The PDK used here is IHP SG13G2 with a modified .lib file: the timing, capacitance and power values were changed, while the .lef, .gds and wire RC files are unchanged. All results below are for the modified .lib, and differ from what the original PDK gives.

--- src/rtl/regfile_write_arbiter_if.sv ---
// Writeback bus between the two requesters (A: pipeline, B: long-latency
// unit) and the RegisterFile write port.
//   A_* / B_*     : valid/ready write requests (Ready driven by the arbiter)
//   RegWrite,
//   WriteRegister,
//   WriteData     : registered RegisterFile write port (driven by the arbiter)
// Modports: master = requester/RegisterFile side, slave = arbiter.
interface regfile_write_arbiter_if #(
  parameter int unsigned DATA_W = 32,
  parameter int unsigned ADDR_W = 5
);
  logic              A_Valid;
  logic [ADDR_W-1:0] A_Addr;
  logic [DATA_W-1:0] A_Data;
  logic              A_Ready;
  logic              B_Valid;
  logic [ADDR_W-1:0] B_Addr;
  logic [DATA_W-1:0] B_Data;
  logic              B_Ready;
  logic              RegWrite;
  logic [ADDR_W-1:0] WriteRegister;
  logic [DATA_W-1:0] WriteData;

  modport master (
    output A_Valid, A_Addr, A_Data, B_Valid, B_Addr, B_Data,
    input  A_Ready, B_Ready, RegWrite, WriteRegister, WriteData
  );

  modport slave (
    input  A_Valid, A_Addr, A_Data, B_Valid, B_Addr, B_Data,
    output A_Ready, B_Ready, RegWrite, WriteRegister, WriteData
  );
endinterface

--- src/rtl/regfile_write_arbiter.sv ---
// Round-robin arbiter sharing the single RegisterFile write port between
// requester A and requester B, with one registered output stage.
// Ports:
//   Clk            clock, rising edge
//   Reset          synchronous, active-high
//   wb             writeback bus (slave side): A/B requests, RF write port
//   ReadRegister1/2 mirrors of the RegisterFile read addresses
//   Busy1/2        a write to the matching read register is staged (comb.)
module regfile_write_arbiter #(
  parameter int unsigned DATA_W       = 32,
  parameter int unsigned ADDR_W       = 5,
  parameter bit          ZERO_DISCARD = 1'b1
) (
  input  logic                     Clk,
  input  logic                     Reset,
  regfile_write_arbiter_if.slave   wb,
  input  logic [ADDR_W-1:0]        ReadRegister1,
  input  logic [ADDR_W-1:0]        ReadRegister2,
  output logic                     Busy1,
  output logic                     Busy2
);

  // Which requester was granted most recently; LAST_B gives A priority next.
  typedef enum logic {
    LAST_A = 1'b0,
    LAST_B = 1'b1
  } last_e;

  last_e             last_q, last_d;
  logic              regwrite_q, regwrite_d;
  logic [ADDR_W-1:0] wreg_q, wreg_d;
  logic [DATA_W-1:0] wdata_q, wdata_d;
  logic              grant_a, grant_b;

  always_comb begin
    last_d     = last_q;
    regwrite_d = 1'b0;
    wreg_d     = wreg_q;
    wdata_d    = wdata_q;

    grant_a = !Reset && wb.A_Valid && (!wb.B_Valid || (last_q == LAST_B));
    grant_b = !Reset && wb.B_Valid && !grant_a;

    if (grant_a) begin
      last_d     = LAST_A;
      wreg_d     = wb.A_Addr;
      wdata_d    = wb.A_Data;
      regwrite_d = !(ZERO_DISCARD && (wb.A_Addr == '0));
    end else if (grant_b) begin
      last_d     = LAST_B;
      wreg_d     = wb.B_Addr;
      wdata_d    = wb.B_Data;
      regwrite_d = !(ZERO_DISCARD && (wb.B_Addr == '0));
    end

    wb.A_Ready = grant_a;
    wb.B_Ready = grant_b;
  end

  always_ff @(posedge Clk) begin
    if (Reset) begin
      last_q     <= LAST_B;
      regwrite_q <= 1'b0;
      wreg_q     <= '0;
      wdata_q    <= '0;
    end else begin
      last_q     <= last_d;
      regwrite_q <= regwrite_d;
      wreg_q     <= wreg_d;
      wdata_q    <= wdata_d;
    end
  end

  // A write staged the edge before Reset rises would otherwise commit at the
  // very edge that applies the reset; masking it here drops that write.
  assign wb.RegWrite      = regwrite_q & ~Reset;
  assign wb.WriteRegister = wreg_q;
  assign wb.WriteData     = wdata_q;

  assign Busy1 = wb.RegWrite && (wreg_q == ReadRegister1);
  assign Busy2 = wb.RegWrite && (wreg_q == ReadRegister2);

endmodule

--- src/flat_wrapper.sv ---
// flat-port wrapper written by rule: the top's interface ports become plain ports
module regfile_write_arbiter_flat 
#(
  parameter int unsigned DATA_W       = 32,
  parameter int unsigned ADDR_W       = 5,
  parameter bit          ZERO_DISCARD = 1'b1
)
  (Clk, Reset, ReadRegister1, ReadRegister2, Busy1, Busy2, wb_A_Valid, wb_A_Addr, wb_A_Data, wb_B_Valid, wb_B_Addr, wb_B_Data, wb_A_Ready, wb_B_Ready, wb_RegWrite, wb_WriteRegister, wb_WriteData);
  regfile_write_arbiter_if #(.DATA_W(DATA_W), .ADDR_W(ADDR_W)) wb_i ();
  input  logic Clk;
  input  logic Reset;
  input  logic [ADDR_W-1:0] ReadRegister1;
  input  logic [ADDR_W-1:0] ReadRegister2;
  output logic Busy1;
  output logic Busy2;
  input wire logic [$bits(wb_i.A_Valid)-1:0] wb_A_Valid;
  input wire logic [$bits(wb_i.A_Addr)-1:0] wb_A_Addr;
  input wire logic [$bits(wb_i.A_Data)-1:0] wb_A_Data;
  input wire logic [$bits(wb_i.B_Valid)-1:0] wb_B_Valid;
  input wire logic [$bits(wb_i.B_Addr)-1:0] wb_B_Addr;
  input wire logic [$bits(wb_i.B_Data)-1:0] wb_B_Data;
  output wire logic [$bits(wb_i.A_Ready)-1:0] wb_A_Ready;
  output wire logic [$bits(wb_i.B_Ready)-1:0] wb_B_Ready;
  output wire logic [$bits(wb_i.RegWrite)-1:0] wb_RegWrite;
  output wire logic [$bits(wb_i.WriteRegister)-1:0] wb_WriteRegister;
  output wire logic [$bits(wb_i.WriteData)-1:0] wb_WriteData;
  assign wb_i.A_Valid = wb_A_Valid;
  assign wb_i.A_Addr = wb_A_Addr;
  assign wb_i.A_Data = wb_A_Data;
  assign wb_i.B_Valid = wb_B_Valid;
  assign wb_i.B_Addr = wb_B_Addr;
  assign wb_i.B_Data = wb_B_Data;
  assign wb_A_Ready = wb_i.A_Ready;
  assign wb_B_Ready = wb_i.B_Ready;
  assign wb_RegWrite = wb_i.RegWrite;
  assign wb_WriteRegister = wb_i.WriteRegister;
  assign wb_WriteData = wb_i.WriteData;
  regfile_write_arbiter #(.DATA_W(DATA_W), .ADDR_W(ADDR_W), .ZERO_DISCARD(ZERO_DISCARD)) u_core (.Clk(Clk), .Reset(Reset), .wb(wb_i), .ReadRegister1(ReadRegister1), .ReadRegister2(ReadRegister2), .Busy1(Busy1), .Busy2(Busy2));
endmodule
--- config.mk ---
export PLATFORM = ihp-sg13g2
export DESIGN_NAME = regfile_write_arbiter_flat
export DESIGN_NICKNAME = d
export VERILOG_FILES = /design/src/rtl/regfile_write_arbiter_if.sv /design/src/rtl/regfile_write_arbiter.sv /design/src/flat_wrapper.sv
export SDC_FILE = /design/constraint.sdc
export NUM_CORES = 1
export LEC_CHECK = 0
export BUFFER_PORTS_ARGS = -buffer_cell sg13g2_buf_2
export CORE_ASPECT_RATIO = 1.4
export CORE_UTILIZATION = 50
export DETAILED_ROUTE_END_ITERATION = 8
export HOLD_SLACK_MARGIN = 0.02
export LIB_FILES = /design/modified/sg13g2_stdcell_typ_1p20V_25C.lib
export PLACE_DENSITY_LB_ADDON = 0.15
export RECOVER_POWER = 25
export SYNTH_ARGS = -nofsm -noshare
export SYNTH_HDL_FRONTEND = slang
export SYNTH_SLANG_ARGS = --single-unit
--- constraint.sdc ---
create_clock -name Clk -period 3.35 [get_ports Clk]
set_clock_uncertainty 0.15 [all_clocks]
set_input_delay 0.5025 -clock Clk [delete_from_list [all_inputs] [get_ports Clk]]
set_output_delay 0.5025 -clock Clk [all_outputs]
set_load 0.1 [all_outputs]
--- ihp-sg13g2_excerpts/config.mk ---
# Excerpt of ihp-sg13g2/config.mk
# The design's config.mk overrides what is set with ?=.
export DONT_USE_CELLS += \
sg13g2_lgcp_1 \
sg13g2_sighold \
sg13g2_slgcp_1 \
sg13g2_dfrbp_2
export MIN_ROUTING_LAYER    ?= Metal2
export MAX_ROUTING_LAYER    ?= Metal5
--- ihp-sg13g2_excerpts/tech.lef ---
# Excerpt of ihp-sg13g2/lef/sg13g2_tech.lef
LAYER Metal1
  TYPE ROUTING ;
  DIRECTION HORIZONTAL ;
  PITCH 0.42 ;
  WIDTH 0.16 ;
END Metal1
LAYER Metal2
  TYPE ROUTING ;
  DIRECTION VERTICAL ;
  PITCH 0.48 ;
  WIDTH 0.20 ;
END Metal2
LAYER Metal3
  TYPE ROUTING ;
  DIRECTION HORIZONTAL ;
  PITCH 0.42 ;
  WIDTH 0.20 ;
END Metal3
LAYER Metal4
  TYPE ROUTING ;
  DIRECTION VERTICAL ;
  PITCH 0.48 ;
  WIDTH 0.20 ;
END Metal4
LAYER Metal5
  TYPE ROUTING ;
  DIRECTION HORIZONTAL ;
  PITCH 0.42 ;
  WIDTH 0.20 ;
END Metal5
# Excerpt of ihp-sg13g2/lef/sg13g2_stdcell.lef
SITE CoreSite
  CLASS CORE ;
  SIZE 0.48 BY 3.78 ;
END CoreSite
--- ihp-sg13g2_excerpts/setRC.tcl ---
# Excerpt of ihp-sg13g2/setRC.tcl
# Resistance in kohm and capacitance in pF, per um of wire. Final timing uses extracted values instead.
set_layer_rc -layer Metal2 -resistance 2.53519E-03 -capacitance 1.69121E-04
set_layer_rc -layer Metal3 -resistance 1.54329E-03 -capacitance 1.82832E-04
set_layer_rc -layer Metal4 -resistance 6.31424E-04 -capacitance 1.66454E-04
set_layer_rc -layer Metal5 -resistance 6.84051E-04 -capacitance 8.57431E-05
set_wire_rc -signal -resistance 2.07259E-03 -capacitance 1.73072E-04
set_wire_rc -clock -resistance 2.48603E-03 -capacitance 1.44812E-04
--- ihp-sg13g2_excerpts/modified/cells.lib ---
/* modified .lib (not the original values) */
/* An excerpt, not the whole library; the values are the modified ones that the flow read. Cells:
   for some kinds of gate, the type with the most total area after synthesis of run 1. It also
   covers part of the worst setup path after synthesis of run 1. Some of that path's arcs have their
   delay table, with only the index points near the path's slews and loads. Further tables are
   examples, with their first few index points only. Everything else is left out. */
/* /design/modified/sg13g2_stdcell_typ_1p20V_25C.lib (modified) */
library (sg13g2_stdcell_typ_1p20V_25C) {
  delay_model : table_lookup;
  capacitive_load_unit (1,pf);
  leakage_power_unit : "1pW";
  time_unit : "1ns";
  voltage_unit : "1V";
  nom_voltage : 1.2;
  power_lut_template (POWER_7x7ds1) {
    variable_1 : input_transition_time;
    variable_2 : total_output_net_capacitance;
  }
  lu_table_template (TIMING_DELAY_7x7ds1) {
    variable_1 : input_net_transition;
    variable_2 : total_output_net_capacitance;
  }
  power_lut_template (passive_POWER_7x1ds1) {
    variable_1 : input_transition_time;
  }
  cell (sg13g2_a221oi_1) {
    area : 14.5152;
    cell_leakage_power : 203.634;
    pin (Y) {
      direction : "output";
      function : "!((A1*A2)+(B1*B2)+C1)";
      max_capacitance : 0.3;
      timing () {
        related_pin : "A1";
        timing_sense : negative_unate;
        timing_type : combinational;
        cell_rise (TIMING_DELAY_7x7ds1) {
          index_1 ("0.0186, 0.0966");
          index_2 ("0.001, 0.0234");
          values ( \
            "0.176203, 0.507127", \
            "0.222976, 0.55737" \
          );
        }
      }
      internal_power () {
        related_pin : "C1";
        rise_power (POWER_7x7ds1) {
          index_1 ("0.0186, 0.0966");
          index_2 ("0.001, 0.0234");
          values ( \
            "0.00402171, 0.00435891", \
            "0.00386709, 0.00410101" \
          );
        }
      }
    }
    pin (A1) {
      direction : "input";
      capacitance : 0.00261056;
    }
    pin (A2) {
      direction : "input";
      capacitance : 0.00264217;
    }
    pin (B1) {
      direction : "input";
      capacitance : 0.00257359;
    }
    pin (B2) {
      direction : "input";
      capacitance : 0.00265812;
    }
    pin (C1) {
      direction : "input";
      capacitance : 0.00251319;
    }
  }
  cell (sg13g2_and3_1) {
    area : 12.7008;
    cell_leakage_power : 134.929;
    pin (X) {
      direction : "output";
      function : "(A*B*C)";
      max_capacitance : 0.3;
      timing () {
        related_pin : "A";
        timing_sense : positive_unate;
        timing_type : combinational;
        cell_rise (TIMING_DELAY_7x7ds1) {
          index_1 ("0.0186, 0.0966, 0.174");
          index_2 ("0.001, 0.0234, 0.039");
          values ( \
            "0.106082, 0.195299, 0.247176", \
            "0.143606, 0.233425, 0.285641", \
            "0.170922, 0.262552, 0.314794" \
          );
        }
      }
    }
    pin (A) {
      direction : "input";
      capacitance : 0.00316965;
    }
    pin (B) {
      direction : "input";
      capacitance : 0.00314301;
    }
    pin (C) {
      direction : "input";
      capacitance : 0.0031531;
    }
  }
  cell (sg13g2_buf_4) {
    area : 14.5152;
    pin (X) {
      direction : "output";
      function : "A";
      max_capacitance : 1.2;
      timing () {
        related_pin : "A";
        timing_sense : positive_unate;
        timing_type : combinational;
        cell_fall (TIMING_DELAY_7x7ds1) {
          index_1 ("0.0186, 0.0966");
          index_2 ("0.001, 0.0936, 0.156");
          values ( \
            "0.0949158, 0.192502, 0.24633", \
            "0.151765, 0.250884, 0.30495" \
          );
        }
      }
    }
    pin (A) {
      direction : "input";
      capacitance : 0.00318385;
    }
  }
  cell (sg13g2_buf_8) {
    area : 23.5872;
    cell_leakage_power : 831.228;
    pin (X) {
      direction : "output";
      function : "A";
      max_capacitance : 2.4;
    }
    pin (A) {
      direction : "input";
      capacitance : 0.00736657;
    }
  }
  cell (sg13g2_dfrbpq_1) {
    area : 48.9888;
    cell_leakage_power : 658.566;
    pin (Q) {
      direction : "output";
      function : "IQ";
      max_capacitance : 0.3;
      timing () {
        related_pin : "CLK";
        timing_sense : non_unate;
        timing_type : rising_edge;
        cell_rise (TIMING_DELAY_7x7ds1) {
          index_1 ("0.0186, 0.0966, 0.174");
          index_2 ("0.001, 0.0234");
          values ( \
            "0.161001, 0.228203", \
            "0.199699, 0.267493", \
            "0.226139, 0.293807" \
          );
        }
      }
    }
    pin (CLK) {
      direction : "input";
      capacitance : 0.00318513;
      internal_power () {
        rise_power (passive_POWER_7x1ds1) {
          index_1 ("0.0186, 0.0966, 0.174");
          values ( \
            "0.0101631, 0.00980766, 0.00983195" \
          );
        }
      }
    }
    pin (D) {
      direction : "input";
      capacitance : 0.00163256;
    }
    pin (RESET_B) {
      direction : "input";
      capacitance : 0.00584966;
    }
    ff (IQ,IQN) {
      clear : "RESET_B'";
      clocked_on : "CLK";
      next_state : "D";
    }
  }
  cell (sg13g2_inv_1) {
    area : 5.4432;
    cell_leakage_power : 103.325;
    pin (Y) {
      direction : "output";
      function : "!(A)";
      max_capacitance : 0.3;
      timing () {
        related_pin : "A";
        timing_sense : negative_unate;
        timing_type : combinational;
        cell_rise (TIMING_DELAY_7x7ds1) {
          index_1 ("0.0186, 0.0966");
          index_2 ("0.001, 0.0234");
          values ( \
            "0.0339318, 0.14008", \
            "0.0657251, 0.210175" \
          );
        }
      }
    }
    pin (A) {
      direction : "input";
      capacitance : 0.00289612;
    }
  }
  cell (sg13g2_nand2b_1) {
    area : 9.072;
    cell_leakage_power : 156.914;
    pin (Y) {
      direction : "output";
      function : "!(!A_N*B)";
      max_capacitance : 0.3;
    }
    pin (A_N) {
      direction : "input";
      capacitance : 0.00244398;
    }
    pin (B) {
      direction : "input";
      capacitance : 0.00329765;
    }
  }
  cell (sg13g2_nand3_1) {
    area : 9.072;
    pin (Y) {
      direction : "output";
      function : "!(A*B*C)";
      max_capacitance : 0.3;
      timing () {
        related_pin : "A";
        timing_sense : negative_unate;
        timing_type : combinational;
        cell_fall (TIMING_DELAY_7x7ds1) {
          index_1 ("1.263, 2.5074");
          index_2 ("0.001, 0.0234");
          values ( \
            "0.234558, 0.664891", \
            "0.318576, 0.890856" \
          );
        }
      }
    }
    pin (A) {
      direction : "input";
      capacitance : 0.00313895;
    }
    pin (B) {
      direction : "input";
      capacitance : 0.00328034;
    }
    pin (C) {
      direction : "input";
      capacitance : 0.0032473;
    }
  }
  cell (sg13g2_nor2b_1) {
    area : 9.072;
    pin (Y) {
      direction : "output";
      function : "!(A+!B_N)";
      max_capacitance : 0.3;
      timing () {
        related_pin : "A";
        timing_sense : negative_unate;
        timing_type : combinational;
        cell_rise (TIMING_DELAY_7x7ds1) {
          index_1 ("0.0186, 0.0966, 0.174");
          index_2 ("0.039, 0.0648, 0.108");
          values ( \
            "0.454531, 0.71563, 1.15288", \
            "0.516812, 0.778902, 1.21693", \
            "0.578176, 0.839527, 1.27736" \
          );
        }
      }
    }
    pin (A) {
      direction : "input";
      capacitance : 0.00306965;
    }
    pin (B_N) {
      direction : "input";
      capacitance : 0.00237923;
    }
  }
  cell (sg13g2_nor3_2) {
    area : 16.3296;
    cell_leakage_power : 193.138;
    pin (Y) {
      direction : "output";
      function : "!(A+B+C)";
      max_capacitance : 0.6;
      internal_power () {
        related_pin : "C";
        rise_power (POWER_7x7ds1) {
          index_1 ("0.0186, 0.0966");
          index_2 ("0.001, 0.0468");
          values ( \
            "0.00460967, 0.00522703", \
            "0.00446877, 0.00486945" \
          );
        }
      }
    }
    pin (A) {
      direction : "input";
      capacitance : 0.00604767;
    }
    pin (B) {
      direction : "input";
      capacitance : 0.00603939;
    }
    pin (C) {
      direction : "input";
      capacitance : 0.00585044;
    }
  }
  cell (sg13g2_nor4_1) {
    area : 10.8864;
    pin (Y) {
      direction : "output";
      function : "!(A+B+C+D)";
      max_capacitance : 0.3;
      timing () {
        related_pin : "A";
        timing_sense : negative_unate;
        timing_type : combinational;
        cell_rise (TIMING_DELAY_7x7ds1) {
          index_1 ("0.174, 0.3294, 0.6408");
          index_2 ("0.0648, 0.108");
          values ( \
            "1.61172, 2.50568", \
            "1.6734, 2.5744", \
            "1.79069, 2.68599" \
          );
        }
      }
    }
    pin (A) {
      direction : "input";
      capacitance : 0.00313609;
    }
    pin (B) {
      direction : "input";
      capacitance : 0.00315315;
    }
    pin (C) {
      direction : "input";
      capacitance : 0.00312095;
    }
    pin (D) {
      direction : "input";
      capacitance : 0.00297422;
    }
  }
  cell (sg13g2_o21ai_1) {
    area : 9.072;
    cell_leakage_power : 115.242;
    pin (Y) {
      direction : "output";
      function : "!((A1+A2)*B1)";
      max_capacitance : 0.3;
      timing () {
        related_pin : "A1";
        timing_sense : negative_unate;
        timing_type : combinational;
        cell_rise (TIMING_DELAY_7x7ds1) {
          index_1 ("0.0186, 0.0966, 0.174");
          index_2 ("0.001, 0.0234");
          values ( \
            "0.124325, 0.415946", \
            "0.177348, 0.47622", \
            "0.211824, 0.527803" \
          );
        }
      }
    }
    pin (A1) {
      direction : "input";
      capacitance : 0.00394471;
    }
    pin (A2) {
      direction : "input";
      capacitance : 0.0039085;
    }
    pin (B1) {
      direction : "input";
      capacitance : 0.00375527;
    }
  }
  cell (sg13g2_tiehi) {
    area : 7.2576;
    cell_leakage_power : 55.1628;
    pin (L_HI) {
      direction : "output";
      function : "1";
    }
  }
  cell (sg13g2_xor2_1) {
    area : 14.5152;
    cell_leakage_power : 279.074;
    pin (X) {
      direction : "output";
      function : "(A^B)";
      max_capacitance : 0.3;
      timing () {
        related_pin : "A";
        timing_sense : non_unate;
        timing_type : combinational;
        cell_rise (TIMING_DELAY_7x7ds1) {
          index_1 ("0.0186, 0.0966, 0.174");
          index_2 ("0.001, 0.0234");
          values ( \
            "0.0998345, 0.324134", \
            "0.148477, 0.380404", \
            "0.178245, 0.427771" \
          );
        }
      }
    }
    pin (A) {
      direction : "input";
      capacitance : 0.00689432;
    }
    pin (B) {
      direction : "input";
      capacitance : 0.00616273;
    }
  }
}
The following results are with the modified .lib, not the original.
Use of the excerpt's cells after synthesis of run 1:

Instances and area
* dfrbpq_1: count 39, total area 1910.6 um^2
* nor3_2: count 40, total area 653.2 um^2
* a221oi_1: count 38, total area 551.6 um^2
* nor2b_1: count 39, total area 353.8 um^2
* buf_8: count 9, total area 212.3 um^2
* buf_4: count 10, total area 145.2 um^2
* xor2_1: count 6, total area 87.1 um^2
* nand2b_1: count 9, total area 81.6 um^2
* nor4_1: count 4, total area 43.5 um^2
* nand3_1: count 2, total area 18.1 um^2
* and3_1: count 1, total area 12.7 um^2
* o21ai_1: count 1, total area 9.1 um^2
* tiehi: count 1, total area 7.3 um^2
* inv_1: count 1, total area 5.4 um^2
* other types (8): count 52, total area 480.8 um^2
* all cells: count 252, total area 4572.3 um^2

Slew, load and delay along the worst setup path after synthesis of run 1:

Ideal clock, no wire load.

* path kind: input port to output port
* input arrival: 0.5025 ns

Arcs
* buf_4: pins A->X, edge in and out fall->fall, slew at the input 0.0000 ns, fanout 6, output load 0.0228 pF, cell delay 0.1042 ns
* nor2b_1: pins A->Y, edge in and out fall->rise, slew at the input 0.0481 ns, fanout 3, output load 0.1063 pF, cell delay 1.1603 ns
* nand3_1: pins A->Y, edge in and out rise->fall, slew at the input 1.5384 ns, fanout 1, output load 0.0032 pF, cell delay 0.2979 ns
* nor4_1: pins A->Y, edge in and out fall->rise, slew at the input 0.2763 ns, fanout 1, output load 0.1000 pF, cell delay 2.3845 ns

* data arrival time: 4.4495 ns
* data required time: 2.6975 ns
* path slack: -1.7520 ns

The following results are with the modified .lib, not the original.
==> flow_summary.json, run 1 <==
{
  "synth_compound_area_share_pct": 12.5,
  "p_leak_nw": 211,
  "dieArea_sq_um": 17200,
  "cap_violations": 0,
  "io_pins": 130,
  "wl_metal4_microns": 303,
  "arrival_ns": 1.95,
  "cts_hold_repair.buffers": 0,
  "startpoint": "wb_B_Valid",
  "clk_latency_ns": 0.36,
  "wl_metal2_mm": 6.67,
  "die_w_microns": 116,
  "fin_nets": 531,
  "fin_crit_ns": 2.60,
  "cts.clk_slew.worst_paths_ns": 0.07,
  "crit_slowest_cell": "nor2b_1",
  "hold_path_class": "input pin to flip-flop",
  "status": "finished, final reports clean",
  "finalNonFillerCells": 442,
  "synth_seq_area_share_pct": 41.8,
  "critPathLaunchType": "input pin",
  "p_per_area_nw_per_um2": 183,
  "finalHoldViolCount": 0,
  "routed_wl_mm": 11.5,
  "drc": 0,
  "yosysWarnings": 1,
  "drtIter0Drc": 188,
  "clock_sinks": 39,
  "slowest_delay_ns": 0.61,
  "cts_setup_buffers": 0,
  "fin_crit_sh_pct": 77.6,
  "antenna_found_initial": 0,
  "cp-end-kind": "primary output",
  "slew_headroom_pct": 73.3,
  "grt_pass1_wl_mm": 17.5,
  "synth_xor_area_share_pct": 2.54,
  "gp_congestion": 0.536,
  "drv_slew": 0,
  "initial_core_util_pct": 52.0,
  "grt.overflow.total": 0,
  "diodes": 0,
  "criticalPathCategory": "input pin to primary output",
  "area_growth_pct": 31.3,
  "cp.required_ns": 2.70,
  "synth_ff_type": "dfrbpq_1",
  "io_buffers": 129,
  "worstHoldStart": "Reset",
  "cts_root_buffer": "buf_4",
  "ys_ff_latch": 39,
  "max_freq_mhz": 385,
  "vias_per_cell": 5.51,
  "ctsResizeCount": 0,
  "n_tap_cell": 0,
  "fanout_violations": 0,
  "cts_tree": "built",
  "worst_slew_pin_slew_ns": 0.669,
  "synth_comb_area_leader": "simple AND/OR/NAND/NOR gates",
  "place_inst": 432,
  "hpwl_mm": 9.58,
  "core_sq_um": 8790,
  "dr.pass1.iters": 4,
  "dieHeight_microns": 148,
  "clock_path_buffers": 2,
  "rows": 29,
  "cp_max_fo": 8,
  "grt_use_total_pct": 9.30,
  "grt_max_degree": 9,
  "synthCells": 252,
  "htreeDepth": 3,
  "grt_setup_unrepaired": "no",
  "drive_gt1_share_pct": 36.9,
  "vias": 2435,
  "setup_tns_ns": 0,
  "syn-cell-area_sq_um": 4570,
  "wl_metal3_mm": 4.49,
  "ir_drop_uv": 3180,
  "antenna_left": 0,
  "avgSynthCellArea_sq_um": 18.1,
  "yosys.area_share.simple_pct": 33.1,
  "numCtsBuffers": 9,
  "post-route-util_pct": 68.3,
  "grt_pass1_vias": 2524,
  "setup_violations": 0,
  "post_drt_wl_per_cell_microns": 25.9,
  "synth_cell_type_count": 22,
  "r2r_start": "u_core.last_q",
  "crit_chain": "buf_1, nor2b_1, nor2_1, buf_2",
  "muxShareOfSynthArea_pct": 0
}
[sequential cells by signal, indices dropped and copies added, names as in the netlist]
register	count
u_core.wb.WriteData	32
u_core.wb.WriteRegister	5
u_core.last_q	1
u_core.regwrite_q	1
[cells in the final DEF, fill, tap and decap left out]
cell / count
nor2b_2: 2
xor2_1: 6
a21o_1: 1
buf_1: 62
nor4_2: 1
o21ai_1: 1
nor3_1: 34
and3_1: 1
nor3_2: 40
xnor2_1: 2
a221oi_1: 38
buf_4: 10
tiehi: 39
nor4_1: 3
nand2b_1: 9
nand3_1: 2
nor2b_1: 39
dfrbpq_1: 39
buf_2: 110
nand2_1: 1
nor2_1: 1
inv_1: 1
[Yosys cell counts, types with 2 or more instances]
cell type | number | share of area [%]
nand3_1 | 2 | 0.40
nor3_1 | 34 | 6.7
buf_8 | 9 | 4.6
nor2b_1 | 39 | 7.7
nor2b_2 | 2 | 0.56
nor3_2 | 40 | 14
a221oi_1 | 38 | 12
xor2_1 | 6 | 1.9
nand2b_1 | 9 | 1.8
buf_4 | 10 | 3.2
buf_2 | 6 | 1.2
buf_1 | 5 | 0.79
xnor2_1 | 2 | 0.63
nor4_1 | 4 | 0.95
dfrbpq_1 | 39 | 42
[area by class of cell]
cell class | instances | area [sq um]
sequential | 39 | 1910
inverter | 1 | 5.44
clock buffer | 10 | 145
timing repair buffer | 172 | 1450
multi-input combinational | 181 | 2210
tie | 39 | 283
fill | 462 | 2780
[stage by stage]
step	total power [W]	area [sq um]	setup slack (ns)	hold WS, ns
finish	0.00110	6000	0.751	0.283
global route	0.00115	6000	0.595	0.256
CTS	0.00111	6040	0.822	0.268
detailed placement	0.000919	5900	0.822	0.368
global placement	0.000915	5900	0.855	0.378
floorplan	0.000853	4890	-0.0181	0.318
[path summary, 6_finish.rpt]
kind / to / slack [ns] / cells after the start
min reg2reg: u_core.last_q / 0.38 / 2
min: u_core.wb.WriteData[4] / 0.28 / 2
max reg2reg: u_core.wb.WriteData[15] / 1.11 / 5
max: wb_A_Ready / 0.75 / 4
[worst max-delay path: cells and delay by family]
| kind | cells | cell delay, ns |
|---|---|---|
| and+or+nand+nor | 2 | 0.91 |
| buffers and inverters | 2 | 0.53 |
[where the power goes]
group	switching [W]	internal [W]	total, W
clock	0.000111	0.0000814	0.000192
combinational	0.000208	0.0000749	0.000283
sequential	0.0000126	0.000611	0.000623
total	0.000331	0.000767	0.00110
[metal layers]
layer,GRT usage [%],part of all wire (%)
Metal4,0,2.6
Metal5,0,0
Metal3,12.9,39
Metal2,26.2,58
[kinds of logic after synthesis]
group,count (synthesis)
buffers and inverters,31
XOR/XNOR,8
other,1
AND/OR/NAND/NOR,133
AO/OA/AOI/OAI,40
flip-flops,39
(Power assumes the default switching activity.)
==> inputs of run 2 (changes only) <==
--- a/config.mk
+++ b/config.mk
@@ -5,9 +5,10 @@
 export SDC_FILE = /design/constraint.sdc
 export NUM_CORES = 1
 export LEC_CHECK = 0
+export ABC_AREA = 1
 export BUFFER_PORTS_ARGS = -buffer_cell sg13g2_buf_2
 export CORE_ASPECT_RATIO = 1.4
-export CORE_UTILIZATION = 50
+export CORE_UTILIZATION = 46
 export DETAILED_ROUTE_END_ITERATION = 8
 export HOLD_SLACK_MARGIN = 0.02
 export LIB_FILES = /design/modified/sg13g2_stdcell_typ_1p20V_25C.lib
==> constraint.sdc (replaced) <==
create_clock -name Clk -period 2.2 [get_ports Clk]
set_clock_uncertainty 0.15 [all_clocks]
set_input_delay 0.33 -clock Clk [delete_from_list [all_inputs] [get_ports Clk]]
set_output_delay 0.33 -clock Clk [all_outputs]
set_load 0.1 [all_outputs]
The following results are with the modified .lib, not the original.
==> run 2 against run 1 <==
Net effect:
- non-clock buffer count up 7
- synthesized cell count grew 82%
- register-to-register slack got worse by 0.75 ns
- design area grew 13%
- clock power increased by 51%
- sequential cell count unchanged
- first-iteration DRC count down 18%
- sequential share of layout area down 3.7 points
- setup slack lost 0.58 ns
- largest cell class unchanged
==> flow_summary.json, run 2 <==
{
  "status": "finished, final reports clean",
  "ys_ff_latch": 39,
  "synth_cell_type_count": 21,
  "slew_headroom_pct": 73.6,
  "diodes": 0,
  "grt_max_degree": 9,
  "critPathLaunchType": "flip-flop",
  "total_power_w": 0.00173,
  "cts.clk_slew.worst_paths_ns": 0.07,
  "drive_gt1_share_pct": 19.9,
  "grt.overflow.total": 0,
  "drtIter0Drc": 154,
  "io_pins": 130,
  "cts_root_buffer": "buf_4",
  "ff_latch_area_sq_um": 1910,
  "post_drt_wl_per_cell_microns": 19.2,
  "clk_latency_ns": 0.35,
  "setup_violations": 0,
  "dieArea_sq_um": 20100,
  "cts_setup_buffers": 0,
  "cts_tree": "built",
  "p_per_area_nw_per_um2": 255,
  "p_leak_nw": 282,
  "ir_drop_uv": 4350,
  "fin_nets": 742,
  "dieHeight_microns": 161,
  "clock_path_buffers": 2,
  "vias_per_cell": 4.82,
  "synth_most_common_cell": "nand2_1",
  "synth_ff_type": "dfrbpq_1",
  "criticalPathCategory": "flip-flop to primary output",
  "synth_seq_area_share_pct": 36.6,
  "fanout_violations": 0,
  "multi_input_area_sq_um": 2460,
  "numCtsBuffers": 9,
  "synthTopCellsByCount": "nand2_1 (193), inv_1 (82), nand3_1 (42)",
  "worst_slew_pin_slew_ns": 0.662,
  "drc": 0,
  "synth_area_leaders": "dfrbpq_1 (37%), nand2_1 (27%), inv_1 (8.5%)",
  "cap_violations": 0,
  "finalHoldViolCount": 0,
  "gp_congestion": 0.523,
  "avgSynthCellArea_sq_um": 11.4,
  "fin_crit_sh_pct": 92.4,
  "max_freq_mhz": 492,
  "layout_common_cells": "nand2_1 (193), buf_2 (111), inv_1 (82)",
  "arrival_ns": 1.55,
  "post-synth-top-area-fraction_pct": 36.6,
  "dr.pass1.iters": 4,
  "fin_crit_ns": 2.03,
  "hold_path_class": "input pin to flip-flop",
  "grt_pass1_vias": 3178,
  "grt_use_total_pct": 8.71,
  "cts_hold_repair.buffers": 0,
  "cp.required_ns": 1.72,
  "fill_cells": 700,
  "clock_sinks": 39,
  "dpl_cell_area_sq_um": 6670,
  "n_tap_cell": 0,
  "die_w_microns": 125,
  "synth.largest_area_cell": "dfrbpq_1",
  "vias": 3145,
  "synthCells": 458,
  "area_growth_pct": 30.0,
  "syn-cell-area_sq_um": 5220,
  "htreeDepth": 3,
  "cp_max_fo": 4,
  "largest_register_ff_count": 32,
  "rows": 32,
  "final_area_sq_um": 6790,
  "drv_slew": 0,
  "routed_wl_mm": 12.5,
  "grt_setup_unrepaired": "no",
  "setup_tns_ns": 0,
  "io_buffers": 129,
  "place_ws_ns": 0.102,
  "fin_ws_ns": 0.166,
  "grt_pass1_wl_mm": 19.7,
  "final_common_cell": "nand2_1",
  "yosysWarnings": 1,
  "antenna_found_initial": 0,
  "core_sq_um": 10900,
  "initial_core_util_pct": 48.1,
  "antenna_left": 0,
  "cp-end-kind": "primary output",
  "hpwl_mm": 10.8
}
[run 2: cell count changes after synthesis, moves of 31 or more]
cell      previous run  this run
nand4_1              0        38
nor3_2              40         0
nor3_1              34         3
a221oi_1            38         0
inv_1                1        82
nor2b_1             39         0
nand3_1              2        42
nand2_1              1       193
[run 2: routing by layer]
layer / routed length [microns] / global-route usage, % / up-vias
Metal5: 0 / 0 / -
Metal4: 369 / 0 / 0
Metal3: 5010 / 12.2 / 64
Metal2: 7150 / 24.1 / 1303
Metal1: - / - / 1778
[run 2: repair_timing]
item                                   4_1_cts  5_1_grt
endpoints found under the hold margin        0        0
setup endpoints to repair                    0        1
resized for setup                            0        1
[run 2: worst paths after layout]
path	from	cells past startpoint	slack (ns)	to
hold reg to reg	u_core.wb.WriteData[10]	4	0.29	u_core.wb.WriteData[10]
setup / recovery	u_core.wb.WriteRegister[3]	5	0.17	Busy1
setup reg to reg	u_core.last_q	10	0.36	u_core.wb.WriteData[4]
hold / removal	wb_A_Addr[0]	3	0.16	u_core.regwrite_q
[run 2: cell type report]
| class | count | area share, % |
|---|---|---|
| tie cells | 39 | 4.17 |
| multi-input cells | 300 | 36.2 |
| inverters | 86 | 7.16 |
| clock buffers | 10 | 2.14 |
| repair buffers | 179 | 22.2 |
| flip-flops and latches | 39 | 28.1 |
[run 2: worst max-delay path, stage by stage (launching register included)]
cell	delay, ns
dfrbpq_1	0.24
inv_1	0.12
and2_1	0.11
nor3_1	0.19
and3_1	0.20
buf_2	0.34
[run 2: logic make-up after synthesis]
kind of cell,after synthesis,share of synthesized area (%)
other,1,0.139
and+or+nand+nor,294,45.5
xor gates and xnor gates,3,0.834
AOI/OAI and AO/OA,3,0.521
buffers and inverters,118,16.4
DFF,39,36.6
[run 2: where the power goes]
part	internal, W	switching, W	total [W]
sequential	0.000935	0.0000219	0.000957
clock	0.000124	0.000166	0.000290
combinational	0.000120	0.000363	0.000483
[run 2: through the flow]
stage          cells  hold slack, ns  util, %
3_5_place_dp     643           0.279     61.5
3_3_place_gp     643           0.267     61.5
4_1_cts          653           0.139     62.8
6_report         653           0.160     62.5
2_1_floorplan    496           0.299        -
5_1_grt          653           0.132     62.5
==> inputs of run 3 (changes only) <==
==> constraint.sdc (replaced) <==
create_clock -name Clk -period 2.2 [get_ports Clk]
set_clock_uncertainty 0.15 [all_clocks]
set_input_delay 0.22 -clock Clk [delete_from_list [all_inputs] [get_ports Clk]]
set_output_delay 0.22 -clock Clk [all_outputs]
set_load 0.1 [all_outputs]
The following results are with the modified .lib, not the original.
==> run 3 against run 2 <==
Net effect:
- sequential share of layout area down 0.16 points
- sequential power about the same
- power increased by 0.25%
- die area did not move
- first-iteration DRC count increased by 0.65%
- setup slack better by 0.028 ns
- global-route usage shrank 0.066 points
- largest cell class unchanged
- largest power group unchanged
==> flow_summary.json, run 3 (synthesis results as in run 2) <==
{
  "status": "finished, final reports clean",
  "cp-end-kind": "primary output",
  "drtIter0Drc": 155,
  "fill_cells": 684,
  "grt_use_total_pct": 8.64,
  "hold_path_class": "input pin to flip-flop",
  "dr.pass1.iters": 4,
  "place_ws_ns": 0.177,
  "dieHeight_microns": 161,
  "fin_crit_sh_pct": 91.2,
  "fin_crit_ns": 2.01,
  "final_area_sq_um": 6830,
  "setup_violations": 0,
  "grt_setup_unrepaired": "no",
  "slowest_delay_ns": 0.33,
  "cp_max_fo": 7,
  "cts_root_buffer": "buf_4",
  "fin_nets": 747,
  "initial_core_util_pct": 48.1,
  "drive_gt1_share_pct": 20.1,
  "io_pins": 130,
  "ir_drop_uv": 4140,
  "critPathLaunchType": "flip-flop",
  "largest_register_ff_count": 32,
  "post-route-util_pct": 62.9,
  "p_per_area_nw_per_um2": 254,
  "post_drt_wl_per_cell_microns": 18.9,
  "fin_hold_ws_ns": 0.0622,
  "layout_common_cells": "nand2_1 (193), buf_2 (114), inv_1 (82)",
  "r2r_slack_ns": 0.30,
  "die_w_microns": 125,
  "dieArea_sq_um": 20100,
  "fin_ws_ns": 0.194,
  "finalHoldViolCount": 0,
  "routed_wl_mm": 12.5,
  "vias_per_cell": 4.83,
  "area_growth_pct": 30.7,
  "hpwl_mm": 10.5,
  "diodes": 0,
  "rows": 32,
  "cp.required_ns": 1.83,
  "numCtsBuffers": 9,
  "core_sq_um": 10900,
  "cap_violations": 0,
  "multi_input_area_sq_um": 2460,
  "antenna_left": 0,
  "worstRegToRegCells": 11,
  "worst_slew_pin_slew_ns": 0.657,
  "crit_chain": "inv_2, nand2_2, nand3_1, inv_2, nor2_2, buf_2",
  "final_common_cell": "nand2_1",
  "max_freq_mhz": 498,
  "io_buffers": 129,
  "n_tap_cell": 0,
  "htreeDepth": 3,
  "cts_tree": "built",
  "clk_latency_ns": 0.36,
  "vias": 3181,
  "total_power_w": 0.00173,
  "antenna_found_initial": 0,
  "p_leak_nw": 281,
  "critPathMostFrequentCell": "inv_2",
  "slew_headroom_pct": 73.8,
  "clock_sinks": 39,
  "grt.overflow.total": 0,
  "dpl_cell_area_sq_um": 6680,
  "whs_path_depth": 3,
  "ff_latch_area_sq_um": 1910,
  "cts.clk_slew.worst_paths_ns": 0.07,
  "criticalPathCategory": "flip-flop to primary output",
  "grt_pass1_wl_mm": 19.5,
  "grt_pass1_vias": 3144,
  "crit_slowest_cell": "buf_2",
  "clock_path_buffers": 2,
  "arrival_ns": 1.64,
  "drv_slew": 0,
  "drc": 0,
  "fanout_violations": 0,
  "grt_max_degree": 9,
  "gp_congestion": 0.512
}
run 3: cell types whose count changed in the layout (fill, tap and decap cells not counted), sizes merged:
cell	delta
buf	+4
dlygate4sd3	+1
run 3: layer usage:
metal   GRT usage, %  vias to the layer above  routed length [microns]
Metal2          23.8                     1291                     7140
Metal4         0.445                        4                      514
Metal5             0                        -                        9
Metal3          11.9                       95                     4800
Metal1             -                     1791                        -
run 3: final cells by class:
class	count	area share (%)
tie cells	39	4.14
multi-input cells	300	36.0
inverters	86	7.07
clock buffers	10	2.13
repair buffers	184	22.7
flip-flops and latches	39	28.0
run 3: worst paths after layout:
check	start	end
max	u_core.last_q	wb_B_Ready
min	wb_A_Addr[0]	u_core.regwrite_q
max reg2reg	u_core.last_q	u_core.wb.WriteData[17]
min reg2reg	u_core.wb.WriteData[10]	u_core.wb.WriteData[10]
run 3: stage by stage:
step,cells,TNS [ns]
3_5_place_dp,644,0
2_1_floorplan,496,-0.0129
4_1_cts,655,0
5_1_grt,658,0
6_report,658,0
3_3_place_gp,644,0
run 3: report_power, final:
| part | internal (W) | switching [W] |
|---|---|---|
| logic | 0.000121 | 0.000362 |
| clock network | 0.000124 | 0.000170 |
| registers | 0.000935 | 0.0000228 |
| total | 0.00118 | 0.000554 |
run 3: timing repair:
| action | CTS | global route |
|---|---|---|
| setup endpoints to repair | 0 | 1 |
| resized for setup | 0 | 0 |
| setup buffers | 0 | 3 |
| hold buffers | 1 | 0 |
| endpoints found under the hold margin | 1 | 0 |
run 3: critical path, delay by kind of cell (launching register included):
kind	cells	cell delay [ns]
flops	1	0.20
simple gates	3	0.50
buf+inv	3	0.58
